## src/rtl/ece429_srec_loader_pkg.sv

```systemverilog
// rtl/ece429_srec_loader_pkg.sv - shared states, ASCII constants and record-type table for the S-record loader
package ece429_srec_loader_pkg;

  typedef enum logic [3:0] {
    ST_SYNC,
    ST_TYPE,
    ST_COUNT,
    ST_ADDR,
    ST_DATA,
    ST_CSUM,
    ST_EOL,
    ST_DONE,
    ST_ERR
  } state_e;

  typedef enum logic [1:0] {
    REC_HDR,
    REC_DATA,
    REC_TERM
  } rec_kind_e;

  typedef struct packed {
    logic      valid;
    rec_kind_e kind;
    logic [2:0] alen;
  } rec_info_t;

  localparam logic [1:0] ACCESS_WORD = 2'b00;

  localparam logic [7:0] ASCII_S  = 8'h53;
  localparam logic [7:0] ASCII_CR = 8'h0D;
  localparam logic [7:0] ASCII_LF = 8'h0A;

  // Record type character -> kind and address-field length in bytes
  function automatic rec_info_t rec_decode(input logic [7:0] c);
    rec_info_t r;
    r = '0;
    case (c)
      8'h30, 8'h35: r = '{valid: 1'b1, kind: REC_HDR,  alen: 3'd2};
      8'h31:        r = '{valid: 1'b1, kind: REC_DATA, alen: 3'd2};
      8'h32:        r = '{valid: 1'b1, kind: REC_DATA, alen: 3'd3};
      8'h33:        r = '{valid: 1'b1, kind: REC_DATA, alen: 3'd4};
      8'h37:        r = '{valid: 1'b1, kind: REC_TERM, alen: 3'd4};
      8'h38:        r = '{valid: 1'b1, kind: REC_TERM, alen: 3'd3};
      8'h39:        r = '{valid: 1'b1, kind: REC_TERM, alen: 3'd2};
      default:      r = '0;
    endcase
    return r;
  endfunction

endpackage

```

## src/rtl/ece429_hex_nibble.sv

```systemverilog
// rtl/ece429_hex_nibble.sv - combinational ASCII hex digit to nibble decoder
module ece429_hex_nibble (
  input  logic [7:0] ascii_i,
  output logic       valid_o,
  output logic [3:0] nibble_o
);

  // Accept 0-9, A-F, a-f; everything else flags invalid
  always_comb begin
    valid_o  = 1'b1;
    nibble_o = 4'd0;
    if (ascii_i >= 8'h30 && ascii_i <= 8'h39) begin
      nibble_o = ascii_i[3:0];
    end else if ((ascii_i >= 8'h41 && ascii_i <= 8'h46) ||
                 (ascii_i >= 8'h61 && ascii_i <= 8'h66)) begin
      nibble_o = ascii_i[3:0] + 4'd9;
    end else begin
      valid_o = 1'b0;
    end
  end

endmodule

```

## src/rtl/ece429_srec_loader.sv

```systemverilog
// rtl/ece429_srec_loader.sv - S-record byte stream to CPU memory-load port; SREC_CHECKSUM_EN enables checksum checking
module ece429_srec_loader
  import ece429_srec_loader_pkg::*;
#(
  parameter logic [31:0] ADDR_OFFSET = 32'h0000_0000
) (
  input  logic        clock,
  input  logic        reset_n,
  input  logic [7:0]  rx_data,
  input  logic        rx_valid,
  output logic        rx_ready,
  output logic        stall,
  output logic [31:0] parse_addr,
  output logic [31:0] parse_data,
  output logic [1:0]  parse_access_size,
  output logic [31:0] max_fetch_addr,
  output logic [31:0] entry_addr,
  output logic        load_done,
  output logic        load_error
);

  state_e     state_q, state_d;
  logic       nib_q;
  logic [3:0] hi_q;
  rec_kind_e  kind_q;
  logic [2:0] alen_q;
  logic [7:0] cnt_q;
  logic [7:0] dlen_q;
  logic [1:0] idx_q;
  logic [23:0] buf_q;
  logic [31:0] addr_q;
  logic [31:0] parse_addr_q;
  logic [31:0] parse_data_q;
  logic [31:0] max_q;
  logic [31:0] entry_q;
  logic        done_q;
  logic        err_q;
  logic        stall_q;

  logic        accept;
  logic        hex_valid;
  logic [3:0]  hex_nib;
  logic [7:0]  byte_val;
  logic        in_field;
  logic        byte_done;
  logic        last_byte;
  logic        is_eol;
  logic [7:0]  dlen_calc;
  logic        bad_len;
  logic        sum_ok;
  logic        word_wr;
  logic [31:0] wr_addr;
  rec_info_t   rec_info;

  ece429_hex_nibble u_hex (
    .ascii_i  (rx_data),
    .valid_o  (hex_valid),
    .nibble_o (hex_nib)
  );

  assign accept    = rx_valid && rx_ready;
  assign byte_val  = {hi_q, hex_nib};
  assign in_field  = (state_q == ST_COUNT) || (state_q == ST_ADDR) ||
                     (state_q == ST_DATA)  || (state_q == ST_CSUM);
  assign byte_done = accept && in_field && hex_valid && nib_q;
  assign last_byte = (cnt_q == 8'd1);
  assign is_eol    = (rx_data == ASCII_CR) || (rx_data == ASCII_LF);
  assign rec_info  = rec_decode(rx_data);
  assign dlen_calc = byte_val - {5'b0, alen_q} - 8'd1;
  assign bad_len   = (byte_val < ({5'b0, alen_q} + 8'd1)) ||
                     ((kind_q == REC_DATA) && (dlen_calc[1:0] != 2'b00));
  assign word_wr   = byte_done && (state_q == ST_DATA) && (kind_q == REC_DATA) && (idx_q == 2'd3);
  assign wr_addr   = addr_q - ADDR_OFFSET;

`ifdef SREC_CHECKSUM_EN
  logic [7:0] sum_q;

  assign sum_ok = ((sum_q + byte_val) == 8'hFF);

  // Running sum of count, address and data bytes, cleared at each record type
  always_ff @(posedge clock or negedge reset_n) begin
    if (!reset_n) begin
      sum_q <= 8'd0;
    end else if (accept && state_q == ST_TYPE) begin
      sum_q <= 8'd0;
    end else if (byte_done && state_q != ST_CSUM) begin
      sum_q <= sum_q + byte_val;
    end
  end
`else
  assign sum_ok = 1'b1;
`endif

  // State register
  always_ff @(posedge clock or negedge reset_n) begin
    if (!reset_n) begin
      state_q <= ST_SYNC;
    end else begin
      state_q <= state_d;
    end
  end

  // Next-state: one transition per accepted character, hex fields advance per full byte
  always_comb begin
    state_d = state_q;
    if (accept) begin
      case (state_q)
        ST_SYNC: begin
          if (rx_data == ASCII_S)  state_d = ST_TYPE;
          else if (!is_eol)        state_d = ST_ERR;
        end
        ST_TYPE: begin
          state_d = rec_info.valid ? ST_COUNT : ST_ERR;
        end
        ST_COUNT, ST_ADDR, ST_DATA, ST_CSUM: begin
          if (!hex_valid) begin
            state_d = ST_ERR;
          end else if (nib_q) begin
            case (state_q)
              ST_COUNT: state_d = bad_len ? ST_ERR : ST_ADDR;
              ST_ADDR: begin
                if (last_byte) state_d = (dlen_q == 8'd0) ? ST_CSUM : ST_DATA;
              end
              ST_DATA: begin
                if (last_byte) state_d = ST_CSUM;
              end
              default: begin
                if (!sum_ok)                 state_d = ST_ERR;
                else if (kind_q == REC_TERM) state_d = ST_DONE;
                else                         state_d = ST_EOL;
              end
            endcase
          end
        end
        ST_EOL: begin
          if (is_eol)                  state_d = ST_SYNC;
          else if (rx_data == ASCII_S) state_d = ST_TYPE;
          else                         state_d = ST_ERR;
        end
        default: state_d = state_q;
      endcase
    end
  end

  // Outputs decoded from state: the byte source is refused once loading has ended
  always_comb begin
    rx_ready = (state_q != ST_DONE) && (state_q != ST_ERR);
  end

  // Field datapath: nibble pairing, counters, address, word assembly and result registers
  always_ff @(posedge clock or negedge reset_n) begin
    if (!reset_n) begin
      nib_q        <= 1'b0;
      hi_q         <= 4'd0;
      kind_q       <= REC_HDR;
      alen_q       <= 3'd0;
      cnt_q        <= 8'd0;
      dlen_q       <= 8'd0;
      idx_q        <= 2'd0;
      buf_q        <= 24'd0;
      addr_q       <= 32'd0;
      parse_addr_q <= 32'd0;
      parse_data_q <= 32'd0;
      max_q        <= 32'd0;
      entry_q      <= 32'd0;
      done_q       <= 1'b0;
      err_q        <= 1'b0;
      stall_q      <= 1'b1;
    end else begin
      if (accept && in_field && hex_valid) begin
        nib_q <= ~nib_q;
        if (!nib_q) hi_q <= hex_nib;
      end
      if (accept && state_q == ST_TYPE) begin
        kind_q <= rec_info.kind;
        alen_q <= rec_info.alen;
      end
      if (byte_done) begin
        case (state_q)
          ST_COUNT: begin
            cnt_q  <= {5'b0, alen_q};
            dlen_q <= dlen_calc;
            addr_q <= 32'd0;
          end
          ST_ADDR: begin
            addr_q <= {addr_q[23:0], byte_val};
            cnt_q  <= last_byte ? dlen_q : cnt_q - 8'd1;
            idx_q  <= 2'd0;
          end
          ST_DATA: begin
            buf_q <= {buf_q[15:0], byte_val};
            idx_q <= idx_q + 2'd1;
            cnt_q <= cnt_q - 8'd1;
            if (word_wr) begin
              parse_data_q <= {buf_q, byte_val};
              parse_addr_q <= wr_addr;
              addr_q       <= addr_q + 32'd4;
              if (wr_addr > max_q) max_q <= wr_addr;
            end
          end
          ST_CSUM: begin
            if (sum_ok && kind_q == REC_TERM) begin
              entry_q <= addr_q;
              done_q  <= 1'b1;
            end
          end
          default: begin
          end
        endcase
      end
      if (state_d == ST_ERR) err_q <= 1'b1;
      stall_q <= (state_q != ST_DONE);
    end
  end

  assign stall             = stall_q;
  assign parse_addr        = parse_addr_q;
  assign parse_data        = parse_data_q;
  assign parse_access_size = ACCESS_WORD;
  assign max_fetch_addr    = max_q;
  assign entry_addr        = entry_q;
  assign load_done         = done_q;
  assign load_error        = err_q;

endmodule

```

## config.mk

```make
export PLATFORM = ihp-sg13g2
export DESIGN_NAME = ece429_srec_loader
export DESIGN_NICKNAME = d
export VERILOG_FILES = /design/src/rtl/ece429_srec_loader_pkg.sv /design/src/rtl/ece429_hex_nibble.sv /design/src/rtl/ece429_srec_loader.sv
export SDC_FILE = /design/constraint.sdc
export NUM_CORES = 1
export LEC_CHECK = 0
export BUFFER_PORTS_ARGS = -buffer_cell sg13g2_buf_2
export CORE_UTILIZATION = 64
export CTS_BUF_LIST = sg13g2_buf_4
export CTS_CLUSTER_SIZE = 5
export DETAILED_ROUTE_END_ITERATION = 7
export PLACE_DENSITY_LB_ADDON = 0.08
export SYNTH_ARGS = -nofsm -noshare
export SYNTH_HDL_FRONTEND = slang
export SYNTH_SLANG_ARGS = --single-unit
export TNS_END_PERCENT = 50
```

## constraint.sdc

```tcl
create_clock -name clock -period 4.9 [get_ports clock]
set_input_delay 0.245 -clock clock [delete_from_list [all_inputs] [get_ports clock]]
set_output_delay 0.245 -clock clock [all_outputs]
set_load 0.05 [all_outputs]
```

==> Yosys cells after proc, flatten, opt, wreduce, memory -nomap -nowiden <==
Index checks and enable logic that the tools add are counted.
W data, S select, Z words.
{ "word_totals": {"regBits": 219, "word_cells": 118} }
{ "classes": {"n_addsub": 7, "magnitude_cmp": 8, "n_eq_ne": 25, "mux": 25, "n_bitwise": 1, "reduce_logical": 35} }
{ "op_table": {"columns": ["operator", "n"], "rows": [
  ["$pmux W32 S3", 1],
  ["$eq A8 B6 Y1 const B", 8],
  ["$mux W4", 13],
  ["$pmux W6 S7", 1],
  ["$add A32 B3 Y32 const B", 1],
  ["$gt A32 B32 Y1", 1],
  ["$mux W32", 1],
  ["$pmux W8 S3", 1],
  ["$eq A8 B4 Y1 const B", 2],
  ["$ge A8 B7 Y1 const B", 2],
  ["$le A8 B7 Y1 const B", 2],
  ["$pmux W4 S4", 1],
  ["$sub A8 B1 Y8 const B", 2],
  ["$logic_and A1 B1 Y1", 13],
  ["$eq A4 B3 Y1 const B", 3],
  ["$pmux W4 S3", 1],
  ["$reduce_and A2 Y1", 5],
  ["$reduce_and A3 Y1", 3],
  ["$eq A4 B2 Y1 const B", 2],
  ["$eq A8 B1 Y1 const B", 1],
  ["$eq A8 B7 Y1 const B", 1],
  ["$ge A8 B6 Y1 const B", 1],
  ["$le A8 B6 Y1 const B", 1],
  ["$logic_not A8 Y1", 1],
  ["23 further kinds", 33]
]} }

==> Logic depth before layout (Yosys ltp) <==
Gate-level depths: netlist of run 1.
{ "depth": {"word_depth": 17, "mapped_depth": 15} }

==> Hierarchy <==
From an unflattened synthesis of run 1, not the netlist that was laid out.
{ "hier_totals": {"hier_cells": 1114, "area_unflattened_um2": 20666.7} }
{ "by_module_without_submodules": {"columns": ["mod", "instances", "cells_per_inst", "area_per_inst_um2", "seq_area_each_um2"], "rows": [
  ["ece429_srec_loader", 1, 1084, 20396.4, 10728.5],
  ["ece429_hex_nibble", 1, 30, 270.3, 0.0]
]} }

==> Worst setup path after synthesis of run 1 <==
Ideal clock, no wire load.
{ "synth_timing": {"path_kind": "in2reg", "start": "in rx_data[3]", "end": "reg max_q[15], in the netlist max_fetch_addr[15]", "setup_time_ns": 0.122, "arrival_ns": 1.734, "required_ns": 4.778, "setup_slack_ns": 3.044, "cell_stages": 15, "path_buffers": 7, "cell_sequence": "buf_2 -> or2_1 -> buf_2 -> nor2_2 -> a22oi_1 -> buf_2 -> or4_1 -> buf_1 -> or3_1 -> buf_4 -> nor2_1 -> o21ai_1 -> buf_2 -> buf_4 -> mux2_1"} }
{ "synth_via": {"elab_chain_len": 11, "word_cells_on_any_way": 18, "cone_classes": "order compare: 6; mux: 2; reduce/logical: 10"} }
{ "synth_lines": {"columns": ["element", "line_no", "rtl"], "rows": [
  ["start, declared", "ece429_srec_loader.sv:9", "input logic [7:0] rx_data,"],
  ["$ge A8 B7 Y1, or another cell as far along", "ece429_hex_nibble.sv:14", "end else if ((ascii_i >= 8'h41 && ascii_i <= 8'h46) ||"],
  ["$logic_and A1 B1 Y1, on equally long branches", "ece429_hex_nibble.sv:14, ece429_hex_nibble.sv:15", null],
  ["$logic_or A1 B1 Y1", "ece429_hex_nibble.sv:14", null],
  ["$mux W1", "ece429_hex_nibble.sv:14", null],
  ["$mux W1 (*)", "ece429_hex_nibble.sv:12", "if (ascii_i >= 8'h30 && ascii_i <= 8'h39) begin"],
  ["$logic_and A1 B1 Y1 (*) (2 in series)", "ece429_srec_loader.sv:65", "assign byte_done = accept && in_field && hex_valid && nib_q;"],
  ["$logic_and A1 B1 Y1 (3 in series)", "ece429_srec_loader.sv:72", "assign word_wr = byte_done && (state_q == ST_DATA) && (kind_q == REC_DATA) && (idx_q == 2'd3);"],
  ["$reduce_and A4 Y1 (no line) (*)", null, null],
  ["end signal, assigned", "ece429_srec_loader.sv:198", "if (wr_addr > max_q) max_q <= wr_addr;"],
  ["end, declared", "ece429_srec_loader.sv:34", "logic [31:0] max_q;"]
]} }
Every way passes the cells marked *; elsewhere a longest branch is shown, timed or not.
A chain may end at the register's enable or synchronous reset.

==> Worst setup path after layout of run 1 <==
{ "layout_timing": {"start": "reg state_q[2]", "end": "reg parse_addr_q[25], in the netlist parse_addr[25]"} }
{ "layout_via": {"elab_chain_len": 11, "word_cells_on_any_way": 18, "cone_classes": "eq/ne: 6; reduce/logical: 12"} }
{ "layout_lines": {"columns": ["element", "line_no", "rtl"], "rows": [
  ["start, declared", "ece429_srec_loader.sv:22", "state_e state_q, state_d;"],
  ["start signal, assigned", "ece429_srec_loader.sv:99", "state_q <= state_d;"],
  ["$eq A4 B2 Y1", "ece429_srec_loader.sv:63", "assign in_field = (state_q == ST_COUNT) || (state_q == ST_ADDR) ||"],
  ["$logic_or A1 B1 Y1 (2 in series)", "ece429_srec_loader.sv:63", null],
  ["$logic_or A1 B1 Y1", "ece429_srec_loader.sv:64", "(state_q == ST_DATA) || (state_q == ST_CSUM);"],
  ["$logic_and A1 B1 Y1 (3 in series)", "ece429_srec_loader.sv:65", null],
  ["$logic_and A1 B1 Y1 (3 in series)", "ece429_srec_loader.sv:72", null],
  ["$reduce_and A3 Y1 (no line) (*)", null, null],
  ["end signal, assigned", "ece429_srec_loader.sv:196", "parse_addr_q <= wr_addr;"],
  ["end, declared", "ece429_srec_loader.sv:32", "logic [31:0] parse_addr_q;"]
]} }
Marks and branches as above.

==> run_results.csv, run 1 <==
group,metric,value,unit
yosys,ys.flop_type,"dfrbpq_1",
route,drt-metal2-wl,18100,um
floorplan,pin_count,145,
floorplan,floorplan.rows,46,
clock_tree,clk-insertion-delay-late,400,ps
timing,final_hold_viol_count,0,
clock_tree,clock_tree.htree_level_count,3,
worst_setup_path,critPathMaxFanout,8,
power_and_ir_drop,netSwitchingPower,497,uW
power_and_ir_drop,total_power_consumption,3.37,mW
yosys,synth.largest_area_cell,"dfrbpq_1",
worst_setup_path,worstReg2RegStart,"state_q[2]$_DFF_PN0_",
worst_setup_path,slowest_cell_on_crit_path,"buf_1",
timing,fin_crit,2680,ps
grt,grt_remaining_overflow,0,
yosys,post_synth_instance_area,19900,um2
floorplan,design.core.area,30500,um2
clock_tree,cts-hold-fix-buffers,0,
clock_tree,cts_setup_buffers,0,
route,via_per_inst,6.54,
power_and_ir_drop,powerDensity,154,nW/um2
timing,max_freq,374,MHz
grt,globalRouteTotalUtil,11.0,%
power_and_ir_drop,p_sw_share,14.7,%
clock_tree,cts-buffers-inserted,54,
floorplan,floorplan.die.height,211,um
place,gp_congestion,0.509,
layout,drive_gt1_share,16.0,%
status,outcome,"completed",
grt,antenna_found_initial,0,
timing,timing_worst_slew_pin_value,791,ps
clock_tree,tritoncts,"done",
route,metal3RoutedLength,18100,um
power_and_ir_drop,power.internal,2.87,mW
yosys,synth_cell_types,36,
power_and_ir_drop,pwr-share-clk,25.3,%
worst_setup_path,worst_r2r_path_depth,12,
layout,mostFrequentLayoutCell,"dfrbpq_1",
route,post_route_drc,0,
yosys,synth_seq_cells,219,
layout,fillers,1361,
power_and_ir_drop,p_leak,672,nW
power_and_ir_drop,pwr-share-seq,72.0,%
timing,fin_worst_skew,28.1,ps
worst_setup_path,critPathMostFrequentCell,"buf_1",
power_and_ir_drop,vdd_ir_drop_max,1.82,mV
route,post_drt_wl_per_cell,28.7,um
floorplan,well_tap_count,0,
grt,global_route_wire_length_before_repair,58200,um
layout,antenna_cells,0,
worst_setup_path,worst_setup_path_end_kind,"register",
run,cap_violations,0,
worst_setup_path,timing.critical_path.buf_inv,7,
worst_setup_path,cells_along_the_critical_path,"buf_1 > xnor2_1 > or2_1 > or4_1 > or3_1 > buf_1 > buf_1 > buf_1 > buf_1 > buf_1 > buf_1 > mux2_1",
worst_setup_path,cpLargestDelayFamily,"buffers and inverters",
layout,final_nets,1310,
timing,slew_headroom,68.4,%
route,postRouteAntennaNets,0,
place,dp_hpwl,29000,um
floorplan,die_area,44600,um2
route,firstDrtPassIters,4,
yosys,yosys_warnings,1,
grt,via_count_of_the_first_global_routing_pass,8560,
yosys,avgSynthCellArea,18.2,um2
worst_setup_path,setup.worst_path.start_class,"register",
worst_hold_path,min-delay-path-class,"input port to register",
route,vias,8523,
yosys,synth-seq-area-share,53.9,%
floorplan,initial_utilization,65.1,%
yosys,post_synth_inst_count,1096,
worst_setup_path,timing.critical_path.arrival,2940,ps
layout,area_delta_synth_final,10.1,%
power_and_ir_drop,pwr-share-comb,2.7,%
clock_tree,clkTransAtPathRegs,40,ps
place,place.port_buffers,142,
worst_setup_path,regToRegSetupSlack,2220,ps
grt,grt_max_degree,9,
floorplan,floorplan.die.width,211,um
layout,layout.core_utilization,71.7,%
worst_hold_path,worstHoldPathCells,3,
worst_hold_path,hold-path-endpoint,"alen_q[2]$_DFFE_PN0P_",
worst_setup_path,path_class,"register to register",
timing,rsz0062_at_grt,"no",
layout,layout_common_cells,"dfrbpq_1, buf_2, o21ai_1",
timing,setup_viol_count_final,0,
clock_tree,cts_sinks,219,
route,top_layer,"Metal5",
route,finalWirelength,37500,um
timing,final_max_slew_viol_count,0,
yosys,yosysTopAreaCellShare,53.9,%
yosys,post_synth_main_area_contributors,"dfrbpq_1, mux2_1, o21ai_1, nand2_1, buf_1",
worst_setup_path,cp_data_required_time,5170,ps
worst_hold_path,worst_hold_startpoint,"rx_data[1]",
route,drt-initial-drc-count,382,
clock_tree,clock_tree.buffer_depth,3,
timing,drv_fanout,0,
timing,setup_tns,0,ps
clock_tree,cts.root.buffer_cell,"buf_4",
route,route.metal4.wl,1210,um
worst_setup_path,timing.critical_path.depth,12,
clock_tree,post_cts.resized_instances,0,
timing,finalCritPeriodShare,54.6,%
worst_setup_path,r2r-end,"parse_addr[25]$_DFFE_PN0P_",
timing,final.hold.worst_slack,130,ps
worst_setup_path,worst_path_largest_cell_delay,320,ps
## cells by family (layout without fill, tap and decap cells)
group / after synthesis / in the layout / share of synthesized area [%]
and+or+nand+nor: 331 / 331 / 14.8
other: 1 / 2 / 0.0365
DFF: 219 / 219 / 53.9
muxes: 126 / 126 / 11.5
xor gates and xnor gates: 29 / 29 / 2.12
AOI/OAI and AO/OA: 240 / 240 / 11.7
buffers and inverters: 150 / 357 / 5.95
## stage by stage
stage / area (um2) / std cells / setup slack, ps
after floorplan: 19900 / 1097 / 3040
after global placement: 21000 / 1243 / 2000
after detailed placement: 21000 / 1243 / 1890
after CTS: 21900 / 1304 / 2250
after global routing: 21900 / 1304 / 2020
final: 21900 / 1304 / 2220
## Yosys cell counts, types with 18 or more instances
library cell,instances
dfrbpq_1,219
nor2_1,61
buf_2,18
a21oi_1,54
o21ai_1,136
nand2b_1,30
nor2b_1,24
nand3_1,21
mux2_1,126
a22oi_1,29
inv_1,41
nand2_1,82
nor3_1,24
and2_1,20
buf_1,79
## tightest hold or removal path, stage by stage
cell and delay [ps]:
buf_2 90, nand3_1 90, o21ai_1 70
## routing by layer
layer / vias up / track usage [%]
Metal1: 4367 / -
Metal2: 3931 / 25.9
Metal3: 223 / 18.8
Metal4: 2 / 0.0396
Metal5: - / 0
## power groups by stage
stage	logic, mW	registers, mW	clock network [mW]
floorplan	0.0494	2.45	0
detailed placement	0.0896	2.45	0
global placement	0.0884	2.45	0
CTS	0.0900	2.43	0.860
finish	0.0901	2.43	0.853
global route	0.0993	2.42	0.934
## layout make-up
type	instances	area, um2	share of cell area [%]
sequential	219	10700	49.0
clock inverter	4	25.4	0.116
inverter	41	223	1.02
clock buffer	57	827	3.78
multi-input combinational	726	7970	36.4
tie	2	14.5	0.0663
timing repair buffer	255	2110	9.63
## sequential cells by signal, summed over array words and instances (netlist names), 3 cells and up
name,cells
hi_q,4
buf_q,24
max_fetch_addr,32
dlen_q,8
parse_addr,32
parse_data,32
cnt_q,8
entry_addr,32
state_q,4
alen_q,3
addr_q,32
## worst max-delay path by stage
| stage | start | to | slack [ps] |
|---|---|---|---|
| finish | state_q[2]$_DFF_PN0_ | parse_addr[25]$_DFFE_PN0P_ | 2220 |
| detailed placement | rx_data[2] | parse_addr[25]$_DFFE_PN0P_ | 1890 |
| global placement | rx_data[2] | parse_addr[25]$_DFFE_PN0P_ | 2000 |
| floorplan | rx_data[3] | max_fetch_addr[15]$_DFFE_PN0P_ | 3040 |
| CTS | state_q[2]$_DFF_PN0_ | parse_addr[25]$_DFFE_PN0P_ | 2250 |
| global route | state_q[2]$_DFF_PN0_ | parse_addr[25]$_DFFE_PN0P_ | 2020 |
Note: power is estimated with default switching activity, not from simulation.
==> inputs of run 2 (changes only) <==
--- a/config.mk
+++ b/config.mk
@@ -6,7 +6,7 @@
 export NUM_CORES = 1
 export LEC_CHECK = 0
 export BUFFER_PORTS_ARGS = -buffer_cell sg13g2_buf_2
-export CORE_UTILIZATION = 64
+export CORE_UTILIZATION = 54
 export CTS_BUF_LIST = sg13g2_buf_4
 export CTS_CLUSTER_SIZE = 5
 export DETAILED_ROUTE_END_ITERATION = 7
==> constraint.sdc (replaced) <==
create_clock -name clock -period 2.3 [get_ports clock]
set_input_delay 0.115 -clock clock [delete_from_list [all_inputs] [get_ports clock]]
set_output_delay 0.115 -clock clock [all_outputs]
set_load 0.05 [all_outputs]
==> run 2 against run 1 <==
Clock power grew 110%; sequential share of layout area down 0.35 points; power rose by 110%; setup slack got worse by 2000 ps; hold slack got worse by 110 ps; non-clock buffer count grew 18; die area rose by 15%; sequential power is 110% higher; critical path depth is 2 lower; maximum frequency up 30%; final cell count is 1.5% higher; largest cell class unchanged; largest power group unchanged.
==> run_results.csv, run 2 (same netlist as run 1, synthesis figures left out) <==
group,metric,value,unit
clock_tree,clkTransAtPathRegs,40,ps
timing,timing_worst_slew_pin_value,371,ps
route,via_per_inst,6.37,
route,finalWirelength,39000,um
clock_tree,clock_tree.htree_level_count,3,
worst_setup_path,worst_setup_path_end_kind,"register",
grt,globalRouteTotalUtil,9.94,%
worst_setup_path,setup.worst_path.start_class,"register",
route,post_route_drc,0,
layout,antenna_cells,0,
floorplan,floorplan.die.width,227,um
timing,finalCritPeriodShare,89.6,%
grt,antenna_found_initial,0,
layout,layout.core_utilization,60.9,%
clock_tree,cts_sinks,219,
clock_tree,cts.root.buffer_cell,"buf_4",
power_and_ir_drop,vdd_ir_drop_max,4.02,mV
worst_setup_path,critPathMaxFanout,8,
grt,grt_max_degree,9,
run,cap_violations,0,
route,vias,8434,
timing,max_freq,485,MHz
clock_tree,clk-insertion-delay-late,390,ps
power_and_ir_drop,powerDensity,325,nW/um2
layout,final_nets,1328,
timing,fin_worst_skew,21.3,ps
grt,grt_remaining_overflow,0,
route,postRouteAntennaNets,0,
timing,fin_crit,2060,ps
timing,slew_headroom,85.2,%
floorplan,initial_utilization,55.0,%
timing,final_max_slew_viol_count,0,
layout,area_delta_synth_final,10.9,%
place,dp_hpwl,30100,um
layout,mostFrequentLayoutCell,"dfrbpq_1",
route,post_drt_wl_per_cell,29.5,um
power_and_ir_drop,total_power_consumption,7.18,mW
timing,rsz0062_at_grt,"no",
floorplan,design.core.area,36200,um2
place,gp_congestion,0.514,
clock_tree,cts-buffers-inserted,54,
floorplan,die_area,51500,um2
layout,drive_gt1_share,16.3,%
status,outcome,"completed",
place,place.port_buffers,142,
worst_setup_path,cp_data_required_time,2560,ps
route,drt-initial-drc-count,414,
floorplan,floorplan.die.height,227,um
timing,drv_fanout,0,
timing,final_hold_viol_count,0,
clock_tree,tritoncts,"done",
grt,via_count_of_the_first_global_routing_pass,8841,
floorplan,floorplan.rows,50,
worst_setup_path,path_class,"register to register",
worst_setup_path,timing.critical_path.arrival,2320,ps
clock_tree,clock_tree.buffer_depth,3,
layout,layout_common_cells,"dfrbpq_1, buf_2, o21ai_1",
floorplan,well_tap_count,0,
floorplan,pin_count,145,
route,firstDrtPassIters,5,
power_and_ir_drop,p_leak,1000,nW
timing,setup_viol_count_final,0,
grt,global_route_wire_length_before_repair,60500,um
timing,setup_tns,0,ps
worst_hold_path,min-delay-path-class,"input port to register",
## run 2: where the power goes
group | internal, mW | switching, mW | total (mW)
registers | 5.15 | 0.0211 | 5.17
logic | 0.0611 | 0.135 | 0.197
clock network | 0.912 | 0.900 | 1.81
total | 6.12 | 1.06 | 7.18
## run 2: worst paths after layout
check	start	end	slack [ps]	depth (start not counted)
setup / recovery	addr_q[22]$_DFFE_PN0P_	max_fetch_addr[23]$_DFFE_PN0P_	240	10
hold / removal	rx_data[7]	kind_q[0]$_DFFE_PN0P_	20	4
setup reg to reg	addr_q[22]$_DFFE_PN0P_	max_fetch_addr[23]$_DFFE_PN0P_	240	10
hold reg to reg	entry_addr[23]$_DFFE_PN0P_	entry_addr[23]$_DFFE_PN0P_	280	2
max in group asynchronous	reset_n	entry_addr[20]$_DFFE_PN0P_	1480	4
min in group asynchronous	reset_n	addr_q[14]$_DFFE_PN0P_	100	2
## run 2: layout make-up
class / count / area, um2
clock buffers: 57 / 827
clock inverters: 5 / 29.0
fillers: 1869 / 14100
inverters: 41 / 223
multi-input cells: 726 / 7970
flip-flops and latches: 219 / 10700
tie cells: 2 / 14.5
repair buffers: 273 / 2260
## run 2: critical path: stages, from the launching register on
cell	delay, ps
dfrbpq_1	250
xor2_1	130
nor4_1	270
and4_1	240
nand4_1	170
nor4_1	200
nor2_1	80
o21ai_1	70
buf_2	180
buf_2	180
mux2_1	180
## run 2: metrics by stage
step	setup slack [ps]	instances	hold WS (ps)	cell area, um2
floorplan	457	1097	212	19900
CTS	254	1323	8.51	22100
global route	130	1323	2.41	22100
global placement	330	1260	271	21200
finish	239	1323	19.1	22100
detailed placement	280	1260	274	21200
## run 2: what timing repair did
action,4_1_cts,5_1_grt
hold buffers,1,0
hold endpoints to repair,1,0
gates resized for setup,0,0
setup buffers,0,0
## run 2: layer usage
layer	part of all wire, %	routed length [um]	global-route usage, %
Metal2	48	18600	22.0
Metal3	50	19600	17.9
Metal4	2.1	833	0.136
Metal5	0.0051	2	0
==> inputs of run 3 (changes only) <==
--- a/config.mk
+++ b/config.mk
@@ -6,8 +6,7 @@
 export NUM_CORES = 1
 export LEC_CHECK = 0
 export BUFFER_PORTS_ARGS = -buffer_cell sg13g2_buf_2
-export CORE_UTILIZATION = 54
-export CTS_BUF_LIST = sg13g2_buf_4
+export CORE_UTILIZATION = 53
 export CTS_CLUSTER_SIZE = 5
 export DETAILED_ROUTE_END_ITERATION = 7
 export PLACE_DENSITY_LB_ADDON = 0.08
==> run 3 against run 2 <==
Hold slack gained 7.8 ps; clock skew shrank 10 ps; first-iteration DRC count grew 13%; sequential power is essentially flat; clock power grew to 2.6 times the previous value; non-clock buffer count grew 2; die area grew 1.6%; critical endpoint is now max_fetch_addr[20]$_DFFE_PN0P_; largest cell class unchanged.
==> run_results.csv, run 3 (same netlist as run 1, synthesis figures left out) <==
group,metric,value,unit
timing,finalCritPeriodShare,91.6,%
power_and_ir_drop,p_leak,983,nW
layout,final_nets,1329,
layout,area_delta_synth_final,18.7,%
route,vias,8515,
clock_tree,clock_tree.buffer_depth,3,
power_and_ir_drop,pwr-share-comb,2.0,%
layout,layout_common_cells,"dfrbpq_1, buf_2, o21ai_1",
clock_tree,cts-buffers-inserted,53,
clock_tree,clk-insertion-delay-late,320,ps
worst_setup_path,path_class,"register to register",
power_and_ir_drop,netSwitchingPower,1.48,mW
clock_tree,tritoncts,"done",
worst_hold_path,min-delay-path-class,"input port to async pin",
power_and_ir_drop,p_sw_share,14.8,%
route,post_route_drc,0,
layout,instances_no_fill,1321,
timing,fin_crit,2110,ps
layout,drive_gt1_share,16.4,%
clock_tree,clock_tree.htree_level_count,3,
timing,final_max_slew_viol_count,0,
floorplan,die_area,52300,um2
clock_tree,cts_setup_buffers,0,
place,gp_congestion,0.501,
clock_tree,cts-hold-fix-buffers,0,
grt,antenna_found_initial,0,
grt,grt_max_degree,9,
layout,antenna_cells,0,
route,drt-metal2-wl,18400,um
worst_setup_path,cp_data_required_time,2490,ps
timing,max_freq,475,MHz
worst_setup_path,setup.worst_path.start_class,"register",
route,metal3RoutedLength,19600,um
timing,final.hold.worst_slack,26.9,ps
worst_setup_path,regToRegSetupSlack,190,ps
timing,rsz0062_at_grt,"no",
power_and_ir_drop,pwr-share-clk,46.2,%
power_and_ir_drop,pwr-share-seq,51.9,%
grt,grt_remaining_overflow,0,
grt,via_count_of_the_first_global_routing_pass,8823,
timing,drv_fanout,0,
layout,fillers,1753,
floorplan,design.core.area,36600,um2
place,dpl.cell_count,1263,
timing,fin_worst_skew,10.9,ps
timing,timing_worst_slew_pin_value,517,ps
power_and_ir_drop,powerDensity,424,nW/um2
place,dp_hpwl,29900,um
worst_setup_path,worstReg2RegStart,"addr_q[22]$_DFFE_PN0P_",
timing,setup_tns,0,ps
grt,globalRouteTotalUtil,9.78,%
status,outcome,"completed",
worst_setup_path,critPathMaxFanout,8,
floorplan,initial_utilization,54.4,%
power_and_ir_drop,vdd_ir_drop_max,9.46,mV
floorplan,floorplan.die.width,229,um
route,finalWirelength,39200,um
worst_setup_path,worst_setup_path_end_kind,"register",
floorplan,well_tap_count,0,
floorplan,pin_count,145,
timing,setup_viol_count_final,0,
timing,slew_headroom,79.4,%
power_and_ir_drop,power.internal,8.53,mW
grt,global_route_wire_length_before_repair,60400,um
route,via_per_inst,6.45,
clock_tree,cts_sinks,219,
route,drt-initial-drc-count,466,
worst_setup_path,timing.critical_path.arrival,2290,ps
floorplan,floorplan.die.height,229,um
worst_setup_path,cp-startpoint,"addr_q[22]$_DFFE_PN0P_",
route,route.metal4.wl,1130,um
layout,mostFrequentLayoutCell,"dfrbpq_1",
clock_tree,post_cts.resized_instances,0,
clock_tree,clkTransAtPathRegs,20,ps
floorplan,floorplan.rows,50,
clock_tree,cts.root.buffer_cell,"buf_8",
route,post_drt_wl_per_cell,29.6,um
route,firstDrtPassIters,4,
route,postRouteAntennaNets,0,
run,cap_violations,0,
timing,final_hold_viol_count,0,
place,place.port_buffers,142,
## run 3: cell count changes in the layout (fill, tap and decap cells not counted), sizes merged
cell | previous run | this run
dlygate4sd3 | 1 | 0
buf | 329 | 332
inv | 46 | 42
## run 3: path summary, 6_finish.rpt
| path | end | cells past startpoint |
|---|---|---|
| hold reg to reg | entry_addr[23]$_DFFE_PN0P_ | 2 |
| setup reg to reg | max_fetch_addr[20]$_DFFE_PN0P_ | 9 |
| setup / recovery | max_fetch_addr[20]$_DFFE_PN0P_ | 9 |
| max in group asynchronous | parse_data[21]$_DFFE_PN0P_ | 5 |
| hold / removal | max_fetch_addr[29]$_DFFE_PN0P_ | 1 |
| min in group clock | alen_q[2]$_DFFE_PN0P_ | 3 |
## run 3: metal layers
layer   up-vias  part of all wire [%]  global-route usage [%]
Metal5        -                 0.036                       0
Metal4        4                   2.9                   0.200
Metal3      184                    50                    17.5
Metal2     3912                    47                    21.7
Metal1     4415                     -                       -
## run 3: critical path, cell delays in order (launching register included)
cell	delay [ps]
dfrbpq_1	240
xor2_1	130
nor4_1	280
and4_1	230
nand4_1	160
nor4_1	200
nor2_1	80
o21ai_1	210
buf_2	270
mux2_1	190
## run 3: through the flow
step | setup WS, ps | cell area (um2) | total power [mW] | utilization, %
floorplan | 457 | 19900 | 5.33 | -
finish | 194 | 23600 | 10.0 | 64.6
CTS | 159 | 23600 | 10.0 | 64.6
global placement | 254 | 21200 | 5.42 | 58.0
detailed placement | 177 | 21200 | 5.43 | 58.0
global route | 27.8 | 23600 | 10.2 | 64.6
## run 3: layout make-up
cell class,count,area [um2],share of cell area [%]
timing repair buffer,275,2280,9.64
inverter,41,223,0.945
sequential,219,10700,45.4
multi-input combinational,726,7970,33.8
tie,2,14.5,0.0615
clock buffer,57,2390,10.1
clock inverter,1,5.44,0.0231
## run 3: power groups by stage
stage / clock network [mW] / registers (mW) / logic (mW)
after global placement: 0 / 5.23 / 0.194
after global routing: 4.80 / 5.19 / 0.218
final: 4.62 / 5.19 / 0.197
after CTS: 4.64 / 5.19 / 0.197
after detailed placement: 0 / 5.23 / 0.196
after floorplan: 0 / 5.22 / 0.105
